Note: the PDK is modified. The flow below ran on IHP SG13G2 with a modified .lib file, in which the cells' delays, pin capacitances and power were randomly rescaled. The results are therefore not those of the original IHP SG13G2. The other PDK files (.lef, .gds, wire RC) are unchanged.

$ cat src/rtl/fetch_pkg.sv
// Shared types and constants for the instruction-fetch stage.
package fetch_pkg;

    // FETCH: request outstanding; HOLD: word buffered under stall;
    // DROP: response of a cancelled request still in flight.
    typedef enum logic [1:0] {
        FETCH = 2'd0,
        HOLD  = 2'd1,
        DROP  = 2'd2
    } fetch_state_e;

    localparam logic [31:0] NOP_INSTR        = 32'h0000_0000;
    localparam logic [31:0] DEFAULT_RESET_PC = 32'h0000_0000;

    // Sequential PC, wrapping modulo 2^32.
    function automatic logic [31:0] pc_plus4(input logic [31:0] pc);
        return pc + 32'd4;
    endfunction

endpackage

$ cat src/rtl/fetch_stage_pc_reg.sv
// Program-counter register: loadable when enabled, async active-low reset.
module pc_reg
    import fetch_pkg::*;
#(
    parameter logic [31:0] RESET_VAL = DEFAULT_RESET_PC
) (
    input  logic        clk_i,
    input  logic        rst_ni,
    input  logic        en_i,
    input  logic [31:0] d_i,
    output logic [31:0] q_o
);

    logic [31:0] pc_q;

    // Load the next PC only when the fetch logic advances or redirects.
    always_ff @(posedge clk_i or negedge rst_ni) begin
        if (!rst_ni) begin
            pc_q <= RESET_VAL;
        end else if (en_i) begin
            pc_q <= d_i;
        end
    end

    assign q_o = pc_q;

endmodule

$ cat src/rtl/fetch_stage.sv
// Instruction-fetch stage: owns the PC, runs a single-outstanding
// variable-latency request to instruction memory and feeds IF/ID with
// either the fetched word or a NOP bubble.
module fetch_stage
    import fetch_pkg::*;
#(
    parameter logic [31:0] RESET_PC = DEFAULT_RESET_PC
) (
    input  logic        clk,
    input  logic        reset,
    input  logic        stallF,
    input  logic        PCSrcD,
    input  logic [31:0] PCBranchD,
    output logic        imem_req,
    output logic [31:0] imem_addr,
    input  logic        imem_rvalid,
    input  logic [31:0] imem_rdata,
    output logic [31:0] PCF,
    output logic [31:0] PCPlus4F,
    output logic [31:0] instrF,
    output logic        instr_validF
);

    fetch_state_e state_q, state_d;
    logic [31:0]  hold_q, hold_d;
    logic [31:0]  drop_addr_q, drop_addr_d;
    logic [31:0]  pc_q, pc_d;
    logic         pc_en;
    logic         avail;

    pc_reg #(
        .RESET_VAL (RESET_PC)
    ) u_pc_reg (
        .clk_i  (clk),
        .rst_ni (reset),
        .en_i   (pc_en),
        .d_i    (pc_d),
        .q_o    (pc_q)
    );

    // An instruction is available when the memory answers this cycle or one is buffered.
    assign avail = reset &&
                   (((state_q == FETCH) && imem_rvalid) || (state_q == HOLD));

    // Next-state, PC and buffer updates in priority order: redirect, stall, advance, drain.
    always_comb begin
        state_d     = state_q;
        hold_d      = hold_q;
        drop_addr_d = drop_addr_q;
        pc_d        = pc_q;
        pc_en       = 1'b0;
        if (PCSrcD) begin
            pc_d  = PCBranchD;
            pc_en = 1'b1;
            case (state_q)
                FETCH: begin
                    if (!imem_rvalid) begin
                        // The in-flight request must still complete; remember its address.
                        state_d     = DROP;
                        drop_addr_d = pc_q;
                    end else begin
                        state_d = FETCH;
                    end
                end
                DROP: begin
                    // Only the target changes; the old response is still pending.
                    if (imem_rvalid) begin
                        state_d = FETCH;
                    end
                end
                default: state_d = FETCH;
            endcase
        end else if (avail && stallF) begin
            state_d = HOLD;
            if (state_q == FETCH) begin
                hold_d = imem_rdata;
            end
        end else if (avail) begin
            pc_d    = pc_plus4(pc_q);
            pc_en   = 1'b1;
            state_d = FETCH;
        end else if ((state_q == DROP) && imem_rvalid) begin
            // Cancelled response discarded; PC already holds the redirect target.
            state_d = FETCH;
        end
    end

    // State and holding registers, cleared asynchronously with the memory.
    always_ff @(posedge clk or negedge reset) begin
        if (!reset) begin
            state_q     <= FETCH;
            hold_q      <= NOP_INSTR;
            drop_addr_q <= RESET_PC;
        end else begin
            state_q     <= state_d;
            hold_q      <= hold_d;
            drop_addr_q <= drop_addr_d;
        end
    end

    // Instruction presented to IF/ID: live response, buffered word, or bubble.
    always_comb begin
        instrF = NOP_INSTR;
        if (reset) begin
            case (state_q)
                FETCH:   instrF = imem_rvalid ? imem_rdata : NOP_INSTR;
                HOLD:    instrF = hold_q;
                default: instrF = NOP_INSTR;
            endcase
        end
    end

    assign instr_validF = avail;
    assign imem_req     = reset && (state_q != HOLD);
    assign imem_addr    = (state_q == DROP) ? drop_addr_q : pc_q;
    assign PCF          = pc_q;
    assign PCPlus4F     = pc_plus4(pc_q);

endmodule

$ cat config.mk
export PLATFORM = ihp-sg13g2
export DESIGN_NAME = fetch_stage
export DESIGN_NICKNAME = d
export VERILOG_FILES = /design/src/rtl/fetch_pkg.sv /design/src/rtl/fetch_stage_pc_reg.sv /design/src/rtl/fetch_stage.sv
export SDC_FILE = /design/constraint.sdc
export NUM_CORES = 1
export LEC_CHECK = 0
export BUFFER_PORTS_ARGS = -buffer_cell sg13g2_buf_2
export CORE_MARGIN = 24
export CORE_UTILIZATION = 48
export CTS_BUF_LIST = sg13g2_buf_16
export DETAILED_ROUTE_END_ITERATION = 10
export HOLD_SLACK_MARGIN = 0.1
export LIB_FILES = /design/modified/sg13g2_stdcell_typ_1p20V_25C.lib
export PLACE_DENSITY = 0.79
export SYNTH_ARGS = -nofsm -noshare
export SYNTH_HDL_FRONTEND = slang
export SYNTH_SLANG_ARGS = --single-unit
export TNS_END_PERCENT = 20
$ cat constraint.sdc
create_clock -name clk -period 1.6 [get_ports clk]
set_input_delay 0 -clock clk [delete_from_list [all_inputs] [get_ports clk]]
set_output_delay 0 -clock clk [all_outputs]
set_load 0.005 [all_outputs]
$ cat ihp-sg13g2_excerpts/config.mk
# From ihp-sg13g2/config.mk (excerpt)
# A value set with ?= is a default, which the design's own settings replace.
export DONT_USE_CELLS += \
sg13g2_lgcp_1 \
sg13g2_sighold \
sg13g2_slgcp_1 \
sg13g2_dfrbp_2
export MIN_ROUTING_LAYER    ?= Metal2
export MAX_ROUTING_LAYER    ?= Metal5
$ cat ihp-sg13g2_excerpts/tech.lef
# From ihp-sg13g2/lef/sg13g2_tech.lef (excerpt)
LAYER Metal1
  TYPE ROUTING ;
  DIRECTION HORIZONTAL ;
  PITCH 0.42 ;
  WIDTH 0.16 ;
END Metal1
LAYER Metal2
  TYPE ROUTING ;
  DIRECTION VERTICAL ;
  PITCH 0.48 ;
  WIDTH 0.20 ;
END Metal2
LAYER Metal3
  TYPE ROUTING ;
  DIRECTION HORIZONTAL ;
  PITCH 0.42 ;
  WIDTH 0.20 ;
END Metal3
LAYER Metal4
  TYPE ROUTING ;
  DIRECTION VERTICAL ;
  PITCH 0.48 ;
  WIDTH 0.20 ;
END Metal4
LAYER Metal5
  TYPE ROUTING ;
  DIRECTION HORIZONTAL ;
  PITCH 0.42 ;
  WIDTH 0.20 ;
END Metal5
# From ihp-sg13g2/lef/sg13g2_stdcell.lef (excerpt)
SITE CoreSite
  CLASS CORE ;
  SIZE 0.48 BY 3.78 ;
END CoreSite
$ cat ihp-sg13g2_excerpts/setRC.tcl
# From ihp-sg13g2/setRC.tcl (excerpt)
# Resistance in kohm and capacitance in pF, per um of wire. Final timing uses extracted values instead.
set_layer_rc -layer Metal2 -resistance 2.53519E-03 -capacitance 1.69121E-04
set_layer_rc -layer Metal3 -resistance 1.54329E-03 -capacitance 1.82832E-04
set_layer_rc -layer Metal4 -resistance 6.31424E-04 -capacitance 1.66454E-04
set_layer_rc -layer Metal5 -resistance 6.84051E-04 -capacitance 8.57431E-05
set_wire_rc -signal -resistance 2.07259E-03 -capacitance 1.73072E-04
set_wire_rc -clock -resistance 2.48603E-03 -capacitance 1.44812E-04
$ cat ihp-sg13g2_excerpts/modified/cells.lib
/* modified .lib (not the original values) */
/* An excerpt, not the whole library; the values are the modified ones that the flow read. It holds,
   for a selection of cell families, the type with the most instances after synthesis (run 1). Some
   cells of the worst setup path after layout (run 1) are included. Some of that path's arcs have
   their delay table, with only the index points near the path's slews and loads. Where several
   tables fit an arc's edges, the slowest sets its delay; tables that set no delay on this path are
   left out. Further tables are examples, with their first few index points only. Everything else is
   left out. */
/* /design/modified/sg13g2_stdcell_typ_1p20V_25C.lib (modified) */
library (sg13g2_stdcell_typ_1p20V_25C) {
  delay_model : table_lookup;
  capacitive_load_unit (1,pf);
  leakage_power_unit : "1pW";
  time_unit : "1ns";
  voltage_unit : "1V";
  input_threshold_pct_fall : 50;
  input_threshold_pct_rise : 50;
  nom_voltage : 1.2;
  output_threshold_pct_fall : 50;
  output_threshold_pct_rise : 50;
  slew_lower_threshold_pct_fall : 20;
  slew_lower_threshold_pct_rise : 20;
  slew_upper_threshold_pct_fall : 80;
  slew_upper_threshold_pct_rise : 80;
  power_lut_template (POWER_7x7ds1) {
    variable_1 : input_transition_time;
    variable_2 : total_output_net_capacitance;
  }
  lu_table_template (TIMING_DELAY_7x7ds1) {
    variable_1 : input_net_transition;
    variable_2 : total_output_net_capacitance;
  }
  power_lut_template (passive_POWER_7x1ds1) {
    variable_1 : input_transition_time;
  }
  cell (sg13g2_a22oi_1) {
    area : 10.8486;
    cell_leakage_power : 252.734;
    pin (Y) {
      direction : "output";
      function : "!((A1*A2)+(B1*B2))";
      timing () {
        related_pin : "A1";
        timing_sense : negative_unate;
        timing_type : combinational;
        cell_rise (TIMING_DELAY_7x7ds1) {
          index_1 ("0.0186, 0.0966");
          index_2 ("0.001, 0.0234");
          values ( \
            "0.0757054, 0.25977", \
            "0.114839, 0.306398" \
          );
        }
      }
    }
    pin (A1) {
      direction : "input";
      capacitance : 0.0030105;
      rise_capacitance : 0.00298815;
      fall_capacitance : 0.00303285;
    }
    pin (A2) {
      direction : "input";
      capacitance : 0.00300282;
      rise_capacitance : 0.00305265;
      fall_capacitance : 0.002953;
    }
    pin (B1) {
      direction : "input";
      capacitance : 0.00294673;
      rise_capacitance : 0.0030798;
      fall_capacitance : 0.00281368;
    }
    pin (B2) {
      direction : "input";
      capacitance : 0.00292493;
      rise_capacitance : 0.00298643;
      fall_capacitance : 0.00286344;
    }
  }
  cell (sg13g2_and4_1) {
    area : 14.5152;
    cell_leakage_power : 246.093;
    pin (X) {
      direction : "output";
      function : "(A*B*C*D)";
    }
    pin (A) {
      direction : "input";
      capacitance : 0.00236977;
      rise_capacitance : 0.0023564;
      fall_capacitance : 0.00238314;
    }
    pin (B) {
      direction : "input";
      capacitance : 0.00249579;
      rise_capacitance : 0.00253026;
      fall_capacitance : 0.00246131;
    }
    pin (C) {
      direction : "input";
      capacitance : 0.00249119;
      rise_capacitance : 0.00253497;
      fall_capacitance : 0.00244741;
    }
    pin (D) {
      direction : "input";
      capacitance : 0.00249915;
      rise_capacitance : 0.00255237;
      fall_capacitance : 0.00244592;
    }
  }
  cell (sg13g2_and4_2) {
    area : 16.3296;
    pin (X) {
      direction : "output";
      function : "(A*B*C*D)";
      timing () {
        related_pin : "B";
        timing_sense : positive_unate;
        timing_type : combinational;
        cell_rise (TIMING_DELAY_7x7ds1) {
          index_1 ("0.0186, 0.0966");
          index_2 ("0.001, 0.0468");
          values ( \
            "0.227538, 0.372826", \
            "0.272691, 0.417884" \
          );
        }
      }
    }
    pin (A) {
      direction : "input";
      capacitance : 0.00237367;
      rise_capacitance : 0.00236495;
      fall_capacitance : 0.0023824;
    }
    pin (B) {
      direction : "input";
      capacitance : 0.00249258;
      rise_capacitance : 0.00253172;
      fall_capacitance : 0.00245345;
    }
    pin (C) {
      direction : "input";
      capacitance : 0.00249039;
      rise_capacitance : 0.00253879;
      fall_capacitance : 0.00244199;
    }
    pin (D) {
      direction : "input";
      capacitance : 0.0024971;
      rise_capacitance : 0.00255491;
      fall_capacitance : 0.00243929;
    }
  }
  cell (sg13g2_buf_1) {
    area : 7.2576;
    cell_leakage_power : 212.912;
    pin (X) {
      direction : "output";
      function : "A";
    }
    pin (A) {
      direction : "input";
      capacitance : 0.00215022;
      rise_capacitance : 0.00217809;
      fall_capacitance : 0.00212235;
    }
  }
  cell (sg13g2_buf_2) {
    area : 9.072;
    pin (X) {
      direction : "output";
      function : "A";
      timing () {
        related_pin : "A";
        timing_sense : positive_unate;
        timing_type : combinational;
        cell_rise (TIMING_DELAY_7x7ds1) {
          index_1 ("0.0966, 0.174, 0.3294");
          index_2 ("0.001, 0.0468");
          values ( \
            "0.100054, 0.176254", \
            "0.125974, 0.203759", \
            "0.163487, 0.245797" \
          );
        }
      }
    }
    pin (A) {
      direction : "input";
      capacitance : 0.0024883;
      rise_capacitance : 0.00252985;
      fall_capacitance : 0.00244674;
    }
  }
  cell (sg13g2_dfrbpq_1) {
    area : 48.9888;
    cell_leakage_power : 811.72;
    pin (Q) {
      direction : "output";
      function : "IQ";
    }
    pin (CLK) {
      direction : "input";
      capacitance : 0.00221574;
      rise_capacitance : 0.00237548;
      fall_capacitance : 0.00202938;
      internal_power () {
        rise_power (passive_POWER_7x1ds1) {
          index_1 ("0.0186, 0.0966");
          values ( \
            "0.0122619, 0.0118332" \
          );
        }
      }
    }
    pin (D) {
      direction : "input";
      capacitance : 0.0011357;
      rise_capacitance : 0.00112762;
      fall_capacitance : 0.00114378;
    }
    pin (RESET_B) {
      direction : "input";
      capacitance : 0.00406933;
      rise_capacitance : 0.00407727;
      fall_capacitance : 0.0040627;
    }
    ff (IQ,IQN) {
      clear : "RESET_B'";
      clocked_on : "CLK";
      next_state : "D";
    }
  }
  cell (sg13g2_dfrbpq_2) {
    area : 50.8032;
    pin (Q) {
      direction : "output";
      function : "IQ";
      timing () {
        related_pin : "CLK";
        timing_sense : non_unate;
        timing_type : rising_edge;
        cell_rise (TIMING_DELAY_7x7ds1) {
          index_1 ("0.0186, 0.0966");
          index_2 ("0.001, 0.0468");
          values ( \
            "0.262942, 0.375615", \
            "0.321894, 0.434552" \
          );
        }
      }
    }
    pin (CLK) {
      direction : "input";
      capacitance : 0.00222325;
      rise_capacitance : 0.00238326;
      fall_capacitance : 0.00203657;
    }
    pin (D) {
      direction : "input";
      capacitance : 0.00113862;
      rise_capacitance : 0.00113066;
      fall_capacitance : 0.00114659;
    }
    pin (RESET_B) {
      direction : "input";
      capacitance : 0.00410458;
      rise_capacitance : 0.00411286;
      fall_capacitance : 0.00409767;
    }
    ff (IQ,IQN) {
      clear : "RESET_B'";
      clocked_on : "CLK";
      next_state : "D";
    }
  }
  cell (sg13g2_inv_1) {
    area : 5.4432;
    cell_leakage_power : 145.537;
    pin (Y) {
      direction : "output";
      function : "!(A)";
      timing () {
        related_pin : "A";
        timing_sense : negative_unate;
        timing_type : combinational;
        cell_rise (TIMING_DELAY_7x7ds1) {
          index_1 ("0.0186, 0.0966");
          index_2 ("0.001, 0.0234");
          values ( \
            "0.0180969, 0.0747093", \
            "0.0350534, 0.112094" \
          );
        }
      }
    }
    pin (A) {
      direction : "input";
      capacitance : 0.0028101;
      rise_capacitance : 0.00286082;
      fall_capacitance : 0.0027594;
    }
  }
  cell (sg13g2_mux2_1) {
    area : 18.144;
    cell_leakage_power : 509.922;
    pin (X) {
      direction : "output";
      function : "(!S*A0)+(S*A1)";
      timing () {
        related_pin : "A0";
        timing_sense : positive_unate;
        timing_type : combinational;
        cell_rise (TIMING_DELAY_7x7ds1) {
          index_1 ("0.0186, 0.0966, 0.174");
          index_2 ("0.001, 0.0234");
          values ( \
            "0.113533, 0.215019", \
            "0.164568, 0.266532", \
            "0.199297, 0.302544" \
          );
        }
      }
      internal_power () {
        related_pin : "S";
        rise_power (POWER_7x7ds1) {
          index_1 ("0.0186, 0.0966, 0.174");
          index_2 ("0.001, 0.0234, 0.039");
          values ( \
            "0.0134336, 0.0139969, 0.0140376", \
            "0.0132984, 0.0138332, 0.0139196", \
            "0.0132523, 0.0136822, 0.0137734" \
          );
        }
      }
    }
    pin (A0) {
      direction : "input";
      capacitance : 0.00219663;
      rise_capacitance : 0.00223018;
      fall_capacitance : 0.00216308;
    }
    pin (A1) {
      direction : "input";
      capacitance : 0.00227884;
      rise_capacitance : 0.00231225;
      fall_capacitance : 0.00224543;
    }
    pin (S) {
      direction : "input";
      capacitance : 0.00398974;
      rise_capacitance : 0.00402631;
      fall_capacitance : 0.00395318;
    }
  }
  cell (sg13g2_nand2_1) {
    area : 7.2576;
    cell_leakage_power : 101.557;
    pin (Y) {
      direction : "output";
      function : "!(A*B)";
    }
    pin (A) {
      direction : "input";
      capacitance : 0.00291479;
      rise_capacitance : 0.00295692;
      fall_capacitance : 0.00287266;
    }
    pin (B) {
      direction : "input";
      capacitance : 0.0030079;
      rise_capacitance : 0.00312699;
      fall_capacitance : 0.0028888;
    }
  }
  cell (sg13g2_nand4_1) {
    area : 10.8864;
    pin (Y) {
      direction : "output";
      function : "!(A*B*C*D)";
      timing () {
        related_pin : "A";
        timing_sense : negative_unate;
        timing_type : combinational;
        cell_fall (TIMING_DELAY_7x7ds1) {
          index_1 ("0.0186, 0.0966, 0.174");
          index_2 ("0.001, 0.0234, 0.039");
          values ( \
            "0.0708563, 0.2929, 0.444807", \
            "0.103272, 0.334181, 0.486657", \
            "0.126112, 0.375404, 0.528839" \
          );
        }
      }
    }
    pin (A) {
      direction : "input";
      capacitance : 0.00289974;
      rise_capacitance : 0.00293149;
      fall_capacitance : 0.00286798;
    }
    pin (B) {
      direction : "input";
      capacitance : 0.00304044;
      rise_capacitance : 0.00313805;
      fall_capacitance : 0.00294283;
    }
    pin (C) {
      direction : "input";
      capacitance : 0.00305936;
      rise_capacitance : 0.0031698;
      fall_capacitance : 0.00294892;
    }
    pin (D) {
      direction : "input";
      capacitance : 0.00302933;
      rise_capacitance : 0.00315248;
      fall_capacitance : 0.00290619;
    }
  }
  cell (sg13g2_nor2_1) {
    area : 7.2576;
    cell_leakage_power : 156.725;
    pin (Y) {
      direction : "output";
      function : "!(A+B)";
    }
    pin (A) {
      direction : "input";
      capacitance : 0.00310149;
      rise_capacitance : 0.00307242;
      fall_capacitance : 0.00313056;
    }
    pin (B) {
      direction : "input";
      capacitance : 0.00297744;
      rise_capacitance : 0.00305263;
      fall_capacitance : 0.00290225;
    }
  }
  cell (sg13g2_nor2_2) {
    area : 10.8864;
    pin (Y) {
      direction : "output";
      function : "!(A+B)";
      timing () {
        related_pin : "B";
        timing_sense : negative_unate;
        timing_type : combinational;
        cell_rise (TIMING_DELAY_7x7ds1) {
          index_1 ("0.0186, 0.0966, 0.174");
          index_2 ("0.001, 0.0234");
          values ( \
            "0.0276442, 0.0883923", \
            "0.0459106, 0.118585", \
            "0.0553099, 0.143836" \
          );
        }
      }
    }
    pin (A) {
      direction : "input";
      capacitance : 0.00591939;
      rise_capacitance : 0.00587275;
      fall_capacitance : 0.00596602;
    }
    pin (B) {
      direction : "input";
      capacitance : 0.00571641;
      rise_capacitance : 0.00586614;
      fall_capacitance : 0.00556666;
    }
  }
  cell (sg13g2_o21ai_1) {
    area : 9.072;
    cell_leakage_power : 210.222;
    pin (Y) {
      direction : "output";
      function : "!((A1+A2)*B1)";
      timing () {
        related_pin : "A1";
        timing_sense : negative_unate;
        timing_type : combinational;
        cell_rise (TIMING_DELAY_7x7ds1) {
          index_1 ("0.0186, 0.0966, 0.174");
          index_2 ("0.001, 0.0234, 0.039");
          values ( \
            "0.0681783, 0.2281, 0.337604", \
            "0.0972553, 0.261153, 0.370945", \
            "0.116162, 0.28944, 0.399635" \
          );
        }
      }
    }
    pin (A1) {
      direction : "input";
      capacitance : 0.00350641;
      rise_capacitance : 0.00360275;
      fall_capacitance : 0.00341008;
    }
    pin (A2) {
      direction : "input";
      capacitance : 0.00347422;
      rise_capacitance : 0.00366864;
      fall_capacitance : 0.00327981;
    }
    pin (B1) {
      direction : "input";
      capacitance : 0.00333802;
      rise_capacitance : 0.0034316;
      fall_capacitance : 0.00324443;
    }
  }
  cell (sg13g2_or3_1) {
    area : 12.7008;
    cell_leakage_power : 264.573;
    pin (X) {
      direction : "output";
      function : "(A+B+C)";
      timing () {
        related_pin : "A";
        timing_sense : positive_unate;
        timing_type : combinational;
        cell_rise (TIMING_DELAY_7x7ds1) {
          index_1 ("0.0186, 0.0966, 0.174");
          index_2 ("0.001, 0.0234, 0.039");
          values ( \
            "0.101354, 0.207549, 0.276174", \
            "0.165544, 0.272359, 0.340921", \
            "0.209185, 0.317715, 0.386217" \
          );
        }
      }
    }
    pin (A) {
      direction : "input";
      capacitance : 0.00249046;
      rise_capacitance : 0.00250062;
      fall_capacitance : 0.00248031;
    }
    pin (B) {
      direction : "input";
      capacitance : 0.00242652;
      rise_capacitance : 0.0024618;
      fall_capacitance : 0.00239124;
    }
    pin (C) {
      direction : "input";
      capacitance : 0.00230696;
      rise_capacitance : 0.00239941;
      fall_capacitance : 0.00221451;
    }
  }
  cell (sg13g2_xnor2_1) {
    area : 14.5152;
    cell_leakage_power : 422.644;
    pin (Y) {
      direction : "output";
      function : "!(A^B)";
      internal_power () {
        related_pin : "B";
        rise_power (POWER_7x7ds1) {
          index_1 ("0.0186, 0.0966, 0.174");
          index_2 ("0.001, 0.0234");
          values ( \
            "0.0102615, 0.0102189", \
            "0.00982654, 0.0100299", \
            "0.00983373, 0.0100479" \
          );
        }
      }
    }
    pin (A) {
      direction : "input";
      capacitance : 0.00449743;
      rise_capacitance : 0.00452398;
      fall_capacitance : 0.00447088;
    }
    pin (B) {
      direction : "input";
      capacitance : 0.00407065;
      rise_capacitance : 0.00408769;
      fall_capacitance : 0.00405361;
    }
  }
  cell (sg13g2_xor2_1) {
    area : 14.5152;
    pin (X) {
      direction : "output";
      function : "(A^B)";
      timing () {
        related_pin : "B";
        timing_sense : positive_unate;
        timing_type : combinational;
        when : "!A";
        cell_rise (TIMING_DELAY_7x7ds1) {
          index_1 ("0.0186, 0.0966, 0.174");
          index_2 ("0.001, 0.0234, 0.039");
          values ( \
            "0.0808475, 0.219615, 0.315594", \
            "0.11467, 0.255783, 0.352576", \
            "0.137665, 0.27886, 0.375641" \
          );
        }
      }
    }
    pin (A) {
      direction : "input";
      capacitance : 0.00459622;
      rise_capacitance : 0.00465092;
      fall_capacitance : 0.0045415;
    }
    pin (B) {
      direction : "input";
      capacitance : 0.00410849;
      rise_capacitance : 0.00417342;
      fall_capacitance : 0.00404356;
    }
  }
}
# results with the modified .lib
Use of the excerpt's cells after synthesis (run 1)
- cells by type (cell type ; number ; area (um^2)):
    dfrbpq_1 ; 98 ; 4800.9
    mux2_1 ; 94 ; 1705.5
    nor2_1 ; 52 ; 377.4
    nand2_1 ; 50 ; 362.9
    buf_1 ; 44 ; 319.3
    o21ai_1 ; 36 ; 326.6
    a22oi_1 ; 32 ; 347.2
    xnor2_1 ; 31 ; 450.0
    xor2_1 ; 27 ; 391.9
    buf_2 ; 15 ; 136.1
    nand4_1 ; 12 ; 130.6
    and4_1 ; 5 ; 72.6
    inv_1 ; 5 ; 27.2
    or3_1 ; 2 ; 25.4
    types not in the excerpt (16) ; 59 ; 727.6
    all cells ; 562 ; 10201.2

Cell delays on the worst setup path of the routed design (run 1)
Loads are pin plus wire capacitance. Wire resistance can move a delay away from a plain table lookup.
- path kind: reg2out
- launch clock arrival: 0.2314 ns
- arc by arc (cell type ; arc ; transitions ; wire delay to the input (ns) ; slew at the input (ns) ; load (pF) ; cell delay (ns) ; arrival at the output (ns)):
    dfrbpq_2 ; CLK to Q ; rise to rise ; 0.0000 ; 0.0266 ; 0.0098 ; 0.2905 ; 0.5219
    and4_2 ; B to X ; rise to rise ; 0.0001 ; 0.0539 ; 0.0165 ; 0.2969 ; 0.8189
    and4_1 ; C to X ; rise to rise ; 0.0004 ; 0.0964 ; 0.0093 ; 0.2845 ; 1.1038
    nand4_1 ; A to Y ; rise to fall ; 0.0001 ; 0.0929 ; 0.0051 ; 0.1435 ; 1.2474
    buf_4 ; A to X ; fall to fall ; 0.0000 ; 0.1246 ; 0.0572 ; 0.1578 ; 1.4052
    nor2_2 ; B to Y ; fall to rise ; 0.0024 ; 0.0643 ; 0.0051 ; 0.0508 ; 1.4584
    xor2_1 ; B to X ; rise to rise ; 0.0000 ; 0.0587 ; 0.0066 ; 0.1329 ; 1.5913
    buf_2 ; A to X ; rise to rise ; 0.0001 ; 0.1042 ; 0.0134 ; 0.1231 ; 1.7146
- data arrival time: 1.7148 ns
- data required time: 1.6000 ns
- setup slack: -0.1148 ns

# results with the modified .lib
==> impl_results.html, run 1 <==
<table>
<tr><th>Metric</th><th>Value</th></tr>
<tr><th colspan="2">Logic synthesis</th></tr>
<tr><td>Synthesized cell area</td><td>10200 sq um</td></tr>
<tr><td>Total of flip-flops plus latches after synthesis</td><td>98</td></tr>
<tr><td>Number of distinct library cells after synthesis</td><td>30</td></tr>
<tr><td>Syn Inst Count</td><td>562</td></tr>
<tr><td>Synth warnings</td><td>1</td></tr>
<tr><td>Library cell with the largest summed area after synthesis</td><td>dfrbpq_1</td></tr>
<tr><td>Most common flop cell mapped by yosys</td><td>dfrbpq_1</td></tr>
<tr><td>Post-synthesis net count</td><td>631</td></tr>
<tr><td>Syn avg cell area</td><td>18.2 sq um</td></tr>
<tr><td>Portion of the post-synthesis area used by sequential elements</td><td>0.471</td></tr>
<tr><td>Main area contributors after synthesis</td><td>dfrbpq_1 (47%), mux2_1 (17%), xnor2_1 (4.4%)</td></tr>
<tr><td>Proportion of netlist area held by the largest area contributor</td><td>0.471</td></tr>
<tr><th colspan="2">Die</th></tr>
<tr><td>Die boundary width</td><td>194 um</td></tr>
<tr><td>Initial core utilization</td><td>0.502</td></tr>
<tr><td>Die footprint</td><td>37600 sq um</td></tr>
<tr><td>Core ar.</td><td>20300 sq um</td></tr>
<tr><td>I/O pin count</td><td>199</td></tr>
<tr><td>Cell row count</td><td>37</td></tr>
<tr><td>Die Span Y</td><td>194 um</td></tr>
<tr><td>Well tap count</td><td>0</td></tr>
<tr><th colspan="2">Setup path</th></tr>
<tr><td>Data arrival time of the worst path</td><td>1.71 ns</td></tr>
<tr><td>Worst setup path category</td><td>reg2out</td></tr>
<tr><td>Largest fanout on the critical path</td><td>7</td></tr>
<tr><td>Cell Chain, Critical Path</td><td>and4_2 &gt; and4_1 &gt; nand4_1 &gt; buf_4 &gt; nor2_2 &gt; xor2_1 &gt; buf_2</td></tr>
<tr><td>Total buffers and inverters traversed by the critical path</td><td>2</td></tr>
<tr><td>Top cell family by delay on the critical path</td><td>simple AND/OR/NAND/NOR gates</td></tr>
<tr><td>Worst endpoint required time</td><td>1.60 ns</td></tr>
<tr><td>Kind of start point of the critical path</td><td>flip-flop</td></tr>
<tr><td>Crit path largest cell delay</td><td>0.30 ns</td></tr>
<tr><td>Critical Path End Type</td><td>primary output</td></tr>
<tr><td>Crit path max-delay cell type</td><td>and4_2</td></tr>
<tr><th colspan="2">Timing</th></tr>
<tr><td>Largest clock skew in the final design</td><td>0.0126 ns</td></tr>
<tr><td>Transition time at the pin with the least slew margin</td><td>0.305 ns</td></tr>
<tr><td>Count of final max-slew check failures</td><td>0</td></tr>
<tr><td>Worst slew margin relative to its limit</td><td>0.878</td></tr>
<tr><td>Share of the clock period used by the worst path after layout</td><td>1.07</td></tr>
<tr><td>Number of failing hold endpoints at the final stage</td><td>0</td></tr>
<tr><td>Unrepaired setup endpoints after global routing</td><td>yes</td></tr>
<tr><td>Max Fclk</td><td>0.583 GHz</td></tr>
<tr><td>Post-layout worst setup margin</td><td>-0.115 ns</td></tr>
<tr><td>Setup violation total in the final timing report</td><td>21</td></tr>
<tr><td>Max-fanout violation count</td><td>1</td></tr>
<tr><td>Post-route minimum period</td><td>1.71 ns</td></tr>
<tr><td>Hold Slack</td><td>0.150 ns</td></tr>
<tr><th colspan="2">Power and ir drop</th></tr>
<tr><td>Power density of the placed cells</td><td>618 nW/um^2</td></tr>
<tr><td>Maximum vdd ir drop</td><td>15.3 mV</td></tr>
<tr><td>Lkg Pwr</td><td>959 nW</td></tr>
<tr><th colspan="2">Layout</th></tr>
<tr><td>Number of diodes</td><td>0</td></tr>
<tr><td>Area growth, synth to finish</td><td>41.6%</td></tr>
<tr><td>Share of final-layout standard cells stronger than drive strength 1</td><td>0.299</td></tr>
<tr><td>Most frequent cells in the layout</td><td>buf_2 (218), buf_1 (98), mux2_1 (94), dfrbpq_1 (94), dlygate4sd3_1 (66)</td></tr>
<tr><td>Total non-filler cell area in the finished layout</td><td>14400 sq um</td></tr>
<tr><td>Layout Nets</td><td>971</td></tr>
<tr><td>Most frequent standard cell in the layout excluding fill and tap cells</td><td>buf_2</td></tr>
<tr><th colspan="2">Clocking</th></tr>
<tr><td>CTS root buffer</td><td>buf_16</td></tr>
<tr><td>Number of buffers inserted during clock tree synthesis</td><td>17</td></tr>
<tr><td>Clock tree from TritonCTS</td><td>done</td></tr>
<tr><td>Clock transition at the registers of the reported paths</td><td>0.03 ns</td></tr>
<tr><td>Maximum level of the CTS H-tree</td><td>4</td></tr>
<tr><td>Largest buffer count on any clock path</td><td>2</td></tr>
<tr><td>Source-to-sink clock delay at the later pin of the worst-skew pair</td><td>0.23 ns</td></tr>
<tr><td>CTS sink count</td><td>98</td></tr>
<tr><th colspan="2">Global routing</th></tr>
<tr><td>First-pass GRT wire length</td><td>41.1 mm</td></tr>
<tr><td>Total grt overflow</td><td>0</td></tr>
<tr><td>Maximum number of pins on one net before global-route repair</td><td>17</td></tr>
<tr><td>Via count of the first global-routing pass</td><td>5518</td></tr>
<tr><td>Initial antenna violation count</td><td>0</td></tr>
<tr><td>Global-route total usage across every layer</td><td>0.0977</td></tr>
<tr><th colspan="2">Placed design</th></tr>
<tr><td>Sum of net half-perimeters after detailed placement</td><td>21.0 mm</td></tr>
<tr><td>Count of port buffers added during placement</td><td>198</td></tr>
<tr><td>Global placement routability congestion</td><td>0.573</td></tr>
<tr><td>Place WS</td><td>-0.00856 ns</td></tr>
<tr><td>Area post-placement</td><td>12200 sq um</td></tr>
<tr><th colspan="2">Routing</th></tr>
<tr><td>Via density per instance</td><td>6.06</td></tr>
<tr><td>Iteration count of the initial detailed-routing pass</td><td>4</td></tr>
<tr><td>Detailed Route WL</td><td>28.4 mm</td></tr>
<tr><td>Final routed DRC violation total</td><td>0</td></tr>
<tr><td>Sum of Metal4 wire segment lengths after detailed routing</td><td>1.19 mm</td></tr>
<tr><td>Number of nets with antenna violations after detailed routing</td><td>0</td></tr>
<tr><td>Vias after detailed routing</td><td>5536</td></tr>
<tr><td>Detailed-route wire length per cell</td><td>31.0 um</td></tr>
<tr><td>DRT iter0 DRCs</td><td>417</td></tr>
<tr><td>Routed length on Metal2</td><td>15.1 mm</td></tr>
<tr><td>Routed length on Metal3</td><td>12.0 mm</td></tr>
<tr><th colspan="2">Hold path</th></tr>
<tr><td>Hold crit path type</td><td>in2reg</td></tr>
<tr><th colspan="2">Outcome</th></tr>
<tr><td>Result of the run</td><td>finished with violations</td></tr>
<tr><td>Failing checks</td><td>fanout limit, setup timing</td></tr>
<tr><th colspan="2">Run</th></tr>
<tr><td>Max-cap violations</td><td>0</td></tr>
</table>
-- metrics by stage --
stage	instances	utilization	total power (W)	setup TNS, ns
final	914	0.710	0.00893	-0.828
after global routing	914	0.710	0.00920	-4.07
after CTS	900	0.699	0.00892	-0.511
after detailed placement	796	0.598	0.00607	-0.00856
after global placement	796	0.598	0.00601	0
after floorplan	562	-	0.00547	0
-- sequential cells by signal, indices dropped and copies added (netlist names) --
signal,flops
u_pc_reg.q_o,32
hold_q,32
drop_addr_q,32
state_q,2
-- final cells by class --
| class | count | area [sq um] |
|---|---|---|
| Clock inverter | 14 | 76.2 |
| Timing Repair Buffer | 391 | 3940 |
| Sequential cell | 98 | 4810 |
| Inverter | 5 | 27.2 |
| Multi-Input combinational cell | 389 | 4820 |
| Clock buffer | 17 | 771 |
| Fill cell | 839 | 5890 |
-- cell usage after synthesis, types with 7 or more instances --
cell type   n
mux2_1     94
xor2_1     27
a22oi_1    32
nor4_1      8
nand4_1    12
xnor2_1    31
nand2_1    50
nand3_1    12
o21ai_1    36
dfrbpq_1   98
buf_1      44
buf_8       7
nor2_1     52
buf_2      15
-- final timing paths --
check                                      start                to  slack [ns]  cells after the start
max in group asynchronous                  reset   drop_addr_q[16]        0.78                      4
min in group asynchronous                  reset  u_pc_reg.q_o[20]        0.24                      2
worst min register to register    drop_addr_q[2]    drop_addr_q[2]        0.44                      2
worst min-delay path                      PCSrcD  u_pc_reg.q_o[23]        0.15                      3
worst max register to register   u_pc_reg.q_o[5]  u_pc_reg.q_o[19]       -0.06                      7
worst max-delay path            u_pc_reg.q_o[15]      PCPlus4F[29]       -0.11                      7
-- cell families (layout without fill, tap and decap cells) --
group                  count (synthesis)  in the layout  synth area share
AND/OR/NAND/NOR                      167            167             0.142
XOR/XNOR                              58             58            0.0825
multiplexers                          94             94             0.167
buffers and inverters                 75            427            0.0692
AO/OA/AOI/OAI                         70             70            0.0682
flip-flops                            98             98             0.471
-- layer usage --
layer,GRT usage,part of all wire,vias up
Metal1,-,-,2691
Metal2,0.255,0.53,2636
Metal3,0.145,0.42,209
Metal4,0.00312,0.042,0
Metal5,0,0,-
-- power breakdown --
group          switching, W  total (W)  internal [W]
Combinational      0.000538    0.00159       0.00105
Clock              0.000681    0.00270       0.00202
Sequential         0.000195    0.00464       0.00444
Total               0.00141    0.00893       0.00751
-- worst reg2reg max path, stage by stage, from the launching register on --
cell and delay [ns]:
dfrbpq_2 0.29, nand3_1 0.15, buf_2 0.14, nor4_2 0.21
buf_2 0.18, nand4_1 0.19, xor2_1 0.16, o21ai_1 0.12
-- timing repair --
action	in CTS	in global routing
hold buffers	66	0
resized for setup	23	28
pin swaps	8	13
endpoints found under the hold margin	68	0
setup buffers	7	14
endpoints found under the setup margin	36	100
Note: power is estimated with default switching activity, not from simulation.
==> run 2: changes to the inputs <==
--- a/config.mk
+++ b/config.mk
@@ -12,7 +12,7 @@
 export DETAILED_ROUTE_END_ITERATION = 10
 export HOLD_SLACK_MARGIN = 0.1
 export LIB_FILES = /design/modified/sg13g2_stdcell_typ_1p20V_25C.lib
-export PLACE_DENSITY = 0.79
+export PLACE_DENSITY = 0.77
 export SYNTH_ARGS = -nofsm -noshare
 export SYNTH_HDL_FRONTEND = slang
 export SYNTH_SLANG_ARGS = --single-unit
# results with the modified .lib
==> run 2 against run 1 <==
  * Highest routed layer unchanged
  * Clock power is essentially flat
  * Die area is the same
  * The run still ends with fanout limit, setup timing unresolved
  * Sequential power is essentially flat
  * Global-route usage grew 0.18 points
==> impl_results.html, run 2 (synthesis gave the netlist of run 1 again) <==
<table>
<tr><th>Metric</th><th>Value</th></tr>
<tr><th colspan="2">Routing</th></tr>
<tr><td>Number of nets with antenna violations after detailed routing</td><td>0 (unchanged)</td></tr>
<tr><td>DRT iter0 DRCs</td><td>379 (-9.1%)</td></tr>
<tr><td>Sum of Metal4 wire segment lengths after detailed routing</td><td>1.73 mm (+46%)</td></tr>
<tr><td>Via density per instance</td><td>6.03 (-0.42%)</td></tr>
<tr><td>Vias after detailed routing</td><td>5543 (+0.13%)</td></tr>
<tr><td>Routed length on Metal2</td><td>15.2 mm (+0.70%)</td></tr>
<tr><td>Detailed Route WL</td><td>29.1 mm (+2.5%)</td></tr>
<tr><td>Final routed DRC violation total</td><td>0 (unchanged)</td></tr>
<tr><td>Iteration count of the initial detailed-routing pass</td><td>5 (+1)</td></tr>
<tr><td>Routed length on Metal3</td><td>12.1 mm (+0.42%)</td></tr>
<tr><td>Detailed-route wire length per cell</td><td>31.6 um (+1.9%)</td></tr>
<tr><th colspan="2">Power and ir drop</th></tr>
<tr><td>Part of the power in registers</td><td>0.518 (about the same)</td></tr>
<tr><td>Part of the power in combinational logic</td><td>0.178 (about the same)</td></tr>
<tr><td>Clock share of power</td><td>0.304 (about the same)</td></tr>
<tr><td>Final Power</td><td>0.00894 W (+0.13%)</td></tr>
<tr><td>Power density of the placed cells</td><td>614 nW/um^2 (-0.72%)</td></tr>
<tr><td>P_sw</td><td>0.00142 W (+0.29%)</td></tr>
<tr><td>Internal power</td><td>0.00752 W (about the same)</td></tr>
<tr><td>Net switching share of the total power</td><td>0.159 (+0.000250)</td></tr>
<tr><td>Lkg Pwr</td><td>958 nW (-0.13%)</td></tr>
<tr><td>Maximum vdd ir drop</td><td>15.6 mV (+1.5%)</td></tr>
<tr><th colspan="2">Clocking</th></tr>
<tr><td>Number of buffers inserted during clock tree synthesis</td><td>17 (unchanged)</td></tr>
<tr><td>Maximum level of the CTS H-tree</td><td>4 (unchanged)</td></tr>
<tr><td>Source-to-sink clock delay at the later pin of the worst-skew pair</td><td>0.23 ns (about the same)</td></tr>
<tr><td>CTS root buffer</td><td>buf_16</td></tr>
<tr><td>Largest buffer count on any clock path</td><td>2 (unchanged)</td></tr>
<tr><td>Clock transition at the registers of the reported paths</td><td>0.03 ns (about the same)</td></tr>
<tr><td>Clock tree from TritonCTS</td><td>done</td></tr>
<tr><td>CTS sink count</td><td>98 (unchanged)</td></tr>
<tr><th colspan="2">Die</th></tr>
<tr><td>Die boundary width</td><td>194 um (unchanged)</td></tr>
<tr><td>Initial core utilization</td><td>0.502 (unchanged)</td></tr>
<tr><td>Die Span Y</td><td>194 um (unchanged)</td></tr>
<tr><td>Core ar.</td><td>20300 sq um (unchanged)</td></tr>
<tr><td>Die footprint</td><td>37600 sq um (unchanged)</td></tr>
<tr><td>Well tap count</td><td>0 (unchanged)</td></tr>
<tr><td>Cell row count</td><td>37 (unchanged)</td></tr>
<tr><td>I/O pin count</td><td>199 (unchanged)</td></tr>
<tr><th colspan="2">Setup path</th></tr>
<tr><td>Kind of start point of the critical path</td><td>flip-flop</td></tr>
<tr><td>Data arrival time of the worst path</td><td>1.78 ns (+0.07 ns)</td></tr>
<tr><td>Worst endpoint required time</td><td>1.60 ns (about the same)</td></tr>
<tr><td>Crit path max-delay cell type</td><td>and4_2</td></tr>
<tr><td>Cell Chain, Critical Path</td><td>and4_2 &gt; and4_1 &gt; nand4_1 &gt; buf_4 &gt; nor2_2 &gt; xor2_1 &gt; buf_2</td></tr>
<tr><td>Largest fanout on the critical path</td><td>7 (unchanged)</td></tr>
<tr><td>Worst setup path category</td><td>reg2out</td></tr>
<tr><td>Critical Path End Type</td><td>primary output</td></tr>
<tr><td>Total buffers and inverters traversed by the critical path</td><td>2 (unchanged)</td></tr>
<tr><td>Top cell family by delay on the critical path</td><td>simple AND/OR/NAND/NOR gates</td></tr>
<tr><td>Crit path largest cell delay</td><td>0.32 ns (+0.02 ns)</td></tr>
<tr><th colspan="2">Global routing</th></tr>
<tr><td>Busiest layer in global routing</td><td>Metal2</td></tr>
<tr><td>Global-route track usage on Metal4</td><td>0.00660 (+0.00348)</td></tr>
<tr><td>Total grt overflow</td><td>0 (unchanged)</td></tr>
<tr><td>Metal3 Usage GRT</td><td>0.147 (+0.00149)</td></tr>
<tr><td>Global-route total usage across every layer</td><td>0.0995 (+0.00179)</td></tr>
<tr><td>Initial antenna violation count</td><td>0 (unchanged)</td></tr>
<tr><td>Via count of the first global-routing pass</td><td>5569 (+0.92%)</td></tr>
<tr><td>Global-route track usage on Metal2</td><td>0.258 (+0.00276)</td></tr>
<tr><td>Maximum number of pins on one net before global-route repair</td><td>17 (unchanged)</td></tr>
<tr><td>First-pass GRT wire length</td><td>41.8 mm (+1.8%)</td></tr>
<tr><th colspan="2">Timing</th></tr>
<tr><td>Unrepaired setup endpoints after global routing</td><td>yes</td></tr>
<tr><td>Max Fclk</td><td>0.563 GHz (-3.4%)</td></tr>
<tr><td>Post-layout worst setup margin</td><td>-0.175 ns (-0.0606 ns)</td></tr>
<tr><td>Max-fanout violation count</td><td>1 (unchanged)</td></tr>
<tr><td>Final setup TNS</td><td>-2.75 ns (-1.92 ns)</td></tr>
<tr><td>Post-route minimum period</td><td>1.78 ns (+0.0606 ns)</td></tr>
<tr><td>Largest clock skew in the final design</td><td>0.00839 ns (-0.00422 ns)</td></tr>
<tr><td>Share of the clock period used by the worst path after layout</td><td>1.11 (+0.0379)</td></tr>
<tr><td>Number of failing hold endpoints at the final stage</td><td>0 (unchanged)</td></tr>
<tr><td>Count of final max-slew check failures</td><td>0 (unchanged)</td></tr>
<tr><td>Transition time at the pin with the least slew margin</td><td>0.319 ns (+0.0132 ns)</td></tr>
<tr><td>Setup violation total in the final timing report</td><td>28 (+33%)</td></tr>
<tr><td>Worst slew margin relative to its limit</td><td>0.873 (-0.00528)</td></tr>
<tr><th colspan="2">Layout</th></tr>
<tr><td>Layout Nets</td><td>976 (+0.51%)</td></tr>
<tr><td>Total area of multi-input combinational cells</td><td>4840 sq um (+0.30%)</td></tr>
<tr><td>Share of final-layout standard cells stronger than drive strength 1</td><td>0.307 (+0.00817)</td></tr>
<tr><td>Most frequent cells in the layout</td><td>buf_2 (215), buf_1 (100), mux2_1 (94), dfrbpq_1 (91), dlygate4sd3_1 (67)</td></tr>
<tr><td>Number of diodes</td><td>0 (unchanged)</td></tr>
<tr><td>Area growth, synth to finish</td><td>42.8%</td></tr>
<tr><td>Filler cell count</td><td>811 (-3.3%)</td></tr>
<tr><td>Most frequent standard cell in the layout excluding fill and tap cells</td><td>buf_2</td></tr>
<tr><td>Filler-free cell count of the finished design</td><td>919 (+0.55%)</td></tr>
<tr><td>Area taken by flip-flops and latches</td><td>4810 sq um (+0.11%)</td></tr>
<tr><th colspan="2">Outcome</th></tr>
<tr><td>Result of the run</td><td>finished with violations</td></tr>
<tr><td>Failing checks</td><td>fanout limit, setup timing</td></tr>
<tr><th colspan="2">Placed design</th></tr>
<tr><td>Global placement routability congestion</td><td>0.577 (+0.70%)</td></tr>
<tr><td>Count of port buffers added during placement</td><td>198 (unchanged)</td></tr>
<tr><td>Sum of net half-perimeters after detailed placement</td><td>21.1 mm (+0.32%)</td></tr>
<tr><td>Number of cells after detailed placement</td><td>802 (+0.75%)</td></tr>
<tr><th colspan="2">Run</th></tr>
<tr><td>Max-cap violations</td><td>0 (unchanged)</td></tr>
<tr><th colspan="2">Hold path</th></tr>
<tr><td>Hold crit path type</td><td>in2reg</td></tr>
</table>
run 2: changes by cell type in the layout (fill, tap and decap cells not counted), sizes merged:
cell | previous run | this run
buf | 342 | 346
dlygate4sd3 | 66 | 67
run 2: final timing paths:
kind,startpoint,endpoint,slack (ns),depth (start not counted)
max in group asynchronous,reset,drop_addr_q[7],0.09,6
setup reg to reg,u_pc_reg.q_o[14],u_pc_reg.q_o[23],-0.16,9
hold reg to reg,drop_addr_q[2],drop_addr_q[2],0.44,2
setup / recovery,u_pc_reg.q_o[14],PCPlus4F[29],-0.18,7
min in group asynchronous,reset,hold_q[29],0.45,2
hold / removal,stallF,state_q[0],0.15,3
run 2: worst min-delay path, cell delays in order:
cell,delay [ns]
buf_2,0.08
mux2_1,0.17
nor2b_1,0.07
run 2: routing by layer:
layer   vias to the layer above  share of wire
Metal1                     2713              -
Metal2                     2560           0.52
Metal3                      270           0.42
Metal4                        0          0.060
Metal5                        -              0
run 2: per-stage QoR:
step / cell area, sq um / setup WS [ns] / hold slack [ns] / util
detailed placement: 12200 / -0.0702 / 0.207 / 0.600
global placement: 12200 / 0.0263 / 0.206 / 0.600
finish: 14600 / -0.175 / 0.147 / 0.716
floorplan: 10200 / 0.0454 / 0.126 / -
global route: 14600 / -0.270 / 0.162 / 0.716
CTS: 14300 / -0.111 / 0.125 / 0.703
run 2: cell type report:
class	count	area share
multi-input combinational	389	0.332
sequential	98	0.330
inverter	5	0.00187
clock buffer	17	0.0529
clock inverter	14	0.00523
timing repair buffer	396	0.278
run 2: what timing repair did:
action,4_1_cts,5_1_grt
resized for setup,25,41
cloned,0,0
hold endpoints to repair,67,0
pin swaps,10,19
setup buffers,6,13
setup endpoints to repair,36,98
hold buffers,67,0
run 2: power groups by stage:
stage | clock network, W | logic, W | registers [W]
2_1_floorplan | 0 | 0.000886 | 0.00458
3_3_place_gp | 0 | 0.00139 | 0.00463
3_5_place_dp | 0 | 0.00143 | 0.00465
4_1_cts | 0.00273 | 0.00157 | 0.00463
5_1_grt | 0.00281 | 0.00170 | 0.00468
6_report | 0.00271 | 0.00159 | 0.00463
